--- src/rtl/lamp_sequence_monitor.sv ---
// lamp_sequence_monitor
//   Run-time checker for a cyclic R->G->Y lamp controller. Samples the lamp
//   code on every enabled clock edge and checks three things: the code is
//   one-hot, colour changes follow R->G->Y->R, and each colour persists for
//   MIN_DWELL..MAX_DWELL samples. Faults are sticky until clr_fault.
//
// Ports
//   clk          rising-edge clock (shared with the lamp controller)
//   rst_n        asynchronous active-low reset
//   en           sample enable; 0 holds every register
//   light[0:2]   lamp code: [0]=Red, [1]=Green, [2]=Yellow
//   clr_fault    synchronous clear of the sticky flags (needs en=1)
//   locked       tracking a legal colour
//   cur_color    0=none, 1=R, 2=G, 3=Y
//   illegal_code sticky: sampled code was not one-hot
//   order_err    sticky: colour change was not the legal successor
//   dwell_err    sticky: colour held too briefly or too long
//   fault        OR of the sticky flags
//   cycle_count  legal Y->R transitions, saturating at all-ones
module lamp_sequence_monitor #(
    parameter int MIN_DWELL = 1,
    parameter int MAX_DWELL = 8,
    parameter int CNT_W     = 8
) (
    input  logic             clk,
    input  logic             rst_n,
    input  logic             en,
    input  logic [0:2]       light,
    input  logic             clr_fault,
    output logic             locked,
    output logic [1:0]       cur_color,
    output logic             illegal_code,
    output logic             order_err,
    output logic             dwell_err,
    output logic             fault,
    output logic [CNT_W-1:0] cycle_count
);

    // Dwell counter must hold MAX_DWELL+1 (the saturated "too long" value).
    localparam int            DW   = $clog2(MAX_DWELL + 2);
    localparam logic [DW-1:0] DMIN = DW'(MIN_DWELL);
    localparam logic [DW-1:0] DMAX = DW'(MAX_DWELL);
    localparam logic [DW-1:0] DSAT = DW'(MAX_DWELL + 1);

    typedef enum logic {UNLOCKED, LOCKED} state_t;

    state_t             state, state_nxt;
    logic [1:0]         color_nxt;
    logic [DW-1:0]      dwell, dwell_nxt;
    logic               ill_nxt, ord_nxt, dw_nxt;
    logic [CNT_W-1:0]   cnt_nxt;
    logic [1:0]         code;
    logic [1:0]         succ;

    // One-hot decode; anything else maps to 0 (illegal).
    always_comb begin
        code = 2'd0;
        case (light)
            3'b100:  code = 2'd1;
            3'b010:  code = 2'd2;
            3'b001:  code = 2'd3;
            default: code = 2'd0;
        endcase
    end

    assign succ = (cur_color == 2'd3) ? 2'd1 : cur_color + 2'd1;

    always_ff @(posedge clk or negedge rst_n) begin
        if (!rst_n) begin
            state        <= UNLOCKED;
            cur_color    <= 2'd0;
            dwell        <= '0;
            illegal_code <= 1'b0;
            order_err    <= 1'b0;
            dwell_err    <= 1'b0;
            cycle_count  <= '0;
        end else begin
            state        <= state_nxt;
            cur_color    <= color_nxt;
            dwell        <= dwell_nxt;
            illegal_code <= ill_nxt;
            order_err    <= ord_nxt;
            dwell_err    <= dw_nxt;
            cycle_count  <= cnt_nxt;
        end
    end

    always_comb begin
        state_nxt = state;
        color_nxt = cur_color;
        dwell_nxt = dwell;
        ill_nxt   = illegal_code;
        ord_nxt   = order_err;
        dw_nxt    = dwell_err;
        cnt_nxt   = cycle_count;

        if (en) begin
            // Clear first so that any error detected on this edge wins.
            if (clr_fault) begin
                ill_nxt = 1'b0;
                ord_nxt = 1'b0;
                dw_nxt  = 1'b0;
            end

            if (state == UNLOCKED) begin
                // Lock edge: no order or dwell check, history is unknown.
                if (code != 2'd0) begin
                    state_nxt = LOCKED;
                    color_nxt = code;
                    dwell_nxt = DW'(1);
                end else begin
                    ill_nxt = 1'b1;
                end
            end else begin
                if (code == 2'd0) begin
                    ill_nxt   = 1'b1;
                    state_nxt = UNLOCKED;
                    color_nxt = 2'd0;
                    dwell_nxt = '0;
                end else if (code == cur_color) begin
                    // Flag only on the crossing; counter parks at DSAT.
                    if (dwell == DMAX) begin
                        dwell_nxt = DSAT;
                        dw_nxt    = 1'b1;
                    end else if (dwell < DMAX) begin
                        dwell_nxt = dwell + DW'(1);
                    end
                end else begin
                    if (dwell < DMIN)
                        dw_nxt = 1'b1;
                    if (code != succ)
                        ord_nxt = 1'b1;
                    // Y->R is always the legal successor; dwell errors do not block it.
                    if (cur_color == 2'd3 && code == 2'd1 &&
                        cycle_count != {CNT_W{1'b1}})
                        cnt_nxt = cycle_count + CNT_W'(1);
                    color_nxt = code;
                    dwell_nxt = DW'(1);
                end
            end
        end
    end

    assign locked = (state == LOCKED);
    assign fault  = illegal_code | order_err | dwell_err;

endmodule

--- config.mk ---
export PLATFORM = asap7
export DESIGN_NAME = lamp_sequence_monitor
export DESIGN_NICKNAME = d
export VERILOG_FILES = /design/src/rtl/lamp_sequence_monitor.sv
export SDC_FILE = /design/constraint.sdc
export NUM_CORES = 1
export LEC_CHECK = 0
export BUFFER_PORTS_ARGS = -buffer_cell BUFx2_ASAP7_75t_R
export CELL_PAD_IN_SITES_DETAIL_PLACEMENT = 2
export CELL_PAD_IN_SITES_GLOBAL_PLACEMENT = 2
export CORE_UTILIZATION = 25
export CORNER = BC
export CTS_CLUSTER_DIAMETER = 25
export DETAILED_ROUTE_END_ITERATION = 12
export PLACE_DENSITY_LB_ADDON = 0.1
export SLEW_MARGIN = 20
export SYNTH_ARGS = -nofsm -noshare
export SYNTH_HDL_FRONTEND = slang
export SYNTH_SLANG_ARGS = --single-unit
--- constraint.sdc ---
# times in ps, capacitances in fF
create_clock -name clk -period 570 [get_ports clk]
set_clock_uncertainty 5 [all_clocks]
set_input_delay 171 -clock clk [delete_from_list [all_inputs] [get_ports clk]]
set_output_delay 171 -clock clk [all_outputs]
set_load 0.5 [all_outputs]
==> run metrics <==
DR WL/cell=1.66 um; DR iter-0 viols=13; die width=just over 10 um; dpl cell area=~21 um^2; wire length on M4=19 um; GRT Overall Usage=0.0444; P_leak=0.0105 uW; fmax=around 3000 MHz; routability cong.=just over 0.5; Min-Delay Path Class=register to register; CTS tree=built; register bit total from synthesis=18; internal power=approximately 89 uW; Synth Instances=~130; worst slew pin tran=68.4 ps; CP Class=register to primary output; IO Count=22; share of cells above drive strength 1=0.321; Routed Antenna Nets=0; hold-fix buffers at CTS=0; Clock Tree Buf Depth=2; Tcrit/Tclk final=0.588; Worst R2R End=cycle_count[5]; number of global-route vias before repair=1212; final setup violation count=0; M2 Routed Length=175 um; P_sw=49.3 uW; via/cell ratio=5.56; Die H=10.3 um; CTS clk-pin slew, worst paths=25 ps; total wire length=between 300 and 400 um; Seq pwr share=0.405; Worst-Skew Late Latency=34 ps; R2R setup slack=336 ps; YS warnings=1; most frequent cells in the layout=BUFx2, INVx1, DFFASRHQNx1, TIEHIx1; final hold vios=0; Fin Hold WS=36.2 ps; total number of vias=about 1300; Die ar.=106 um^2; Req. time, crit path=roughly 390 ps; Remaining Overflow, GRT=0; Netlist cell types=32; Hold Crit Depth=1; post-CTS setup buffer count=0; first-pass GRT wire length=612 um; Worst Reg-to-Reg Cells=6; Arr. time, crit path=159 ps; commonest non-fill, non-tap cell in the layout=BUFx2; Root Driver=BUFx2; Clk pwr share=0.224; standard-cell rows=30; 1st-pass router iterations=2; Area Growth Syn to Fin=22.9%; largest net degree at the start of global routing=19; Final Max Tran Viols=0; post-synthesis cell area=17.3 um^2; Syn Area/Cell=0.136 um^2; VDD IR max=1050 uV; number of max-cap violations=0; RR Startpoint=cur_color[1]; Hold Path Origin=cycle_count[7]; status=finished clean; Crit Path Max Fanout=11; sequential-to-total area share from yosys stat=0.395; DR DRC count=0; Comb pwr share=0.371; Net Sw Frac=0.356; relative slew slack=0.786; setup TNS=0 ps; Core Area=66.9 um^2; Initial Util=0.258; hold path endpoint=cycle_count[7]; post-route cell area=between 20 and 25 um^2; Num CTS Buffers=3; TritonCTS Sinks=18; RSZ-0062 raised after global routing=false; detailed placer's ending HPWL=297 um; Detail Route M3 WL=between 150 and 200 um; PD cells=6530 nW/um^2; port bufs=21; # nets final=173; Worst Setup Start Kind=register; final worst path period need=335 ps; H-tree levels=1; # diodes=0; CP Capture Type=primary output; PostCTS Resize Cnt=0
## Yosys cell counts
master,number,area (um^2)
AND2x2,2,0.175
AND2x4,1,0.146
AND3x1,7,0.612
AO21x1,5,0.437
AO21x2,2,0.204
AO22x1,1,0.131
AO31x2,1,0.233
AO32x1,2,0.233
AOI21x1,3,0.350
BUFx3,1,0.0875
BUFx4f,2,0.233
BUFx6f,1,0.146
DFFASRHQNx1,18,6.82
INVx1,22,0.962
INVx2,1,0.0583
MAJx2,1,0.131
NAND2x1,7,0.612
NOR2x1,6,0.525
NOR3x1,1,0.160
OA211x2,2,0.233
OA21x2,6,0.612
OA22x2,1,0.146
OAI21x1,3,0.350
OAI22x1,1,0.146
OR2x2,3,0.262
OR3x1,7,0.612
OR4x1,6,0.612
OR5x1,3,0.350
TIEHIx1,1,0.0437
XNOR2x1,2,0.350
XNOR2x2,6,0.962
XOR2x2,2,0.321
## critical path: stages (launching register included)
cell	delay [ps]
DFFASRHQNx1	70
INVx1	34
BUFx2	20
## routing by layer
| metal | vias to the layer above | global-route usage | part of all wire |
|---|---|---|---|
| M1 | 481 | - | - |
| M2 | 710 | 0.109 | 0.47 |
| M3 | 44 | 0.0784 | 0.45 |
| M4 | 15 | 0.0161 | 0.051 |
| M5 | 0 | 0.0136 | 0.029 |
| M6 | 0 | 0 | 0 |
| M7 | - | 0 | 0 |
## flip-flops by register name, summed over array words and instances (netlist names)
register and count:
cycle_count 8, dwell 4, cur_color 2, dwell_err 1, illegal_code 1, locked 1
order_err 1
## kinds of logic (layout without fill, tap and decap cells)
kind of cell    Yosys count  after routing  share of synthesized area
simple gates             43             43                      0.236
xor+xnor                 10             10                     0.0946
flops                    18             18                      0.395
buf+inv                  27             48                     0.0861
compound gates           27             27                      0.178
fa+ha+maj                 1              1                    0.00760
other cells               1             18                    0.00253
## stage by stage
stage | instances | setup slack, ps | power [uW] | util
global placement | 221 | 219 | 109 | 0.311
global route | 225 | 227 | 145 | 0.317
floorplan | 144 | 234 | 97.7 | -
finish | 225 | 235 | 138 | 0.317
detailed placement | 221 | 216 | 109 | 0.311
CTS | 225 | 232 | 140 | 0.317
## cell type report
| class | count | area [um^2] |
|---|---|---|
| fillers | 401 | 45.7 |
| multi-input cells | 81 | 8.91 |
| flip-flops and latches | 18 | 6.82 |
| well taps | 60 | 1.75 |
| repair buffers | 21 | 1.53 |
| inverters | 23 | 1.02 |
| tie cells | 18 | 0.787 |
| clock buffers | 4 | 0.394 |
## worst max-delay path by stage
| stage | startpoint | end | slack (ps) | cells past startpoint |
|---|---|---|---|---|
| 6_report | cur_color[1] | cur_color[1] | 235 | 2 |
| 5_1_grt | cur_color[1] | cur_color[1] | 227 | 2 |
| 4_1_cts | cur_color[1] | cur_color[1] | 232 | 2 |
| 3_5_place_dp | light[2] | cur_color[1] | 216 | 7 |
| 3_3_place_gp | light[2] | dwell[1] | 219 | 7 |
| 2_1_floorplan | light[0] | dwell[1] | 234 | 7 |
## power by group through the flow
| stage | Sequential [uW] | Clock (uW) | Combinational (uW) |
|---|---|---|---|
| after floorplan | 54.6 | 0 | 43.1 |
| after global placement | 57.3 | 0 | 51.6 |
| after detailed placement | 57.5 | 0 | 51.9 |
| after CTS | 56.2 | 32.2 | 52.0 |
| after global routing | 56.9 | 33.7 | 54.3 |
| final | 56.1 | 31.0 | 51.3 |
(Power assumes the default switching activity.)
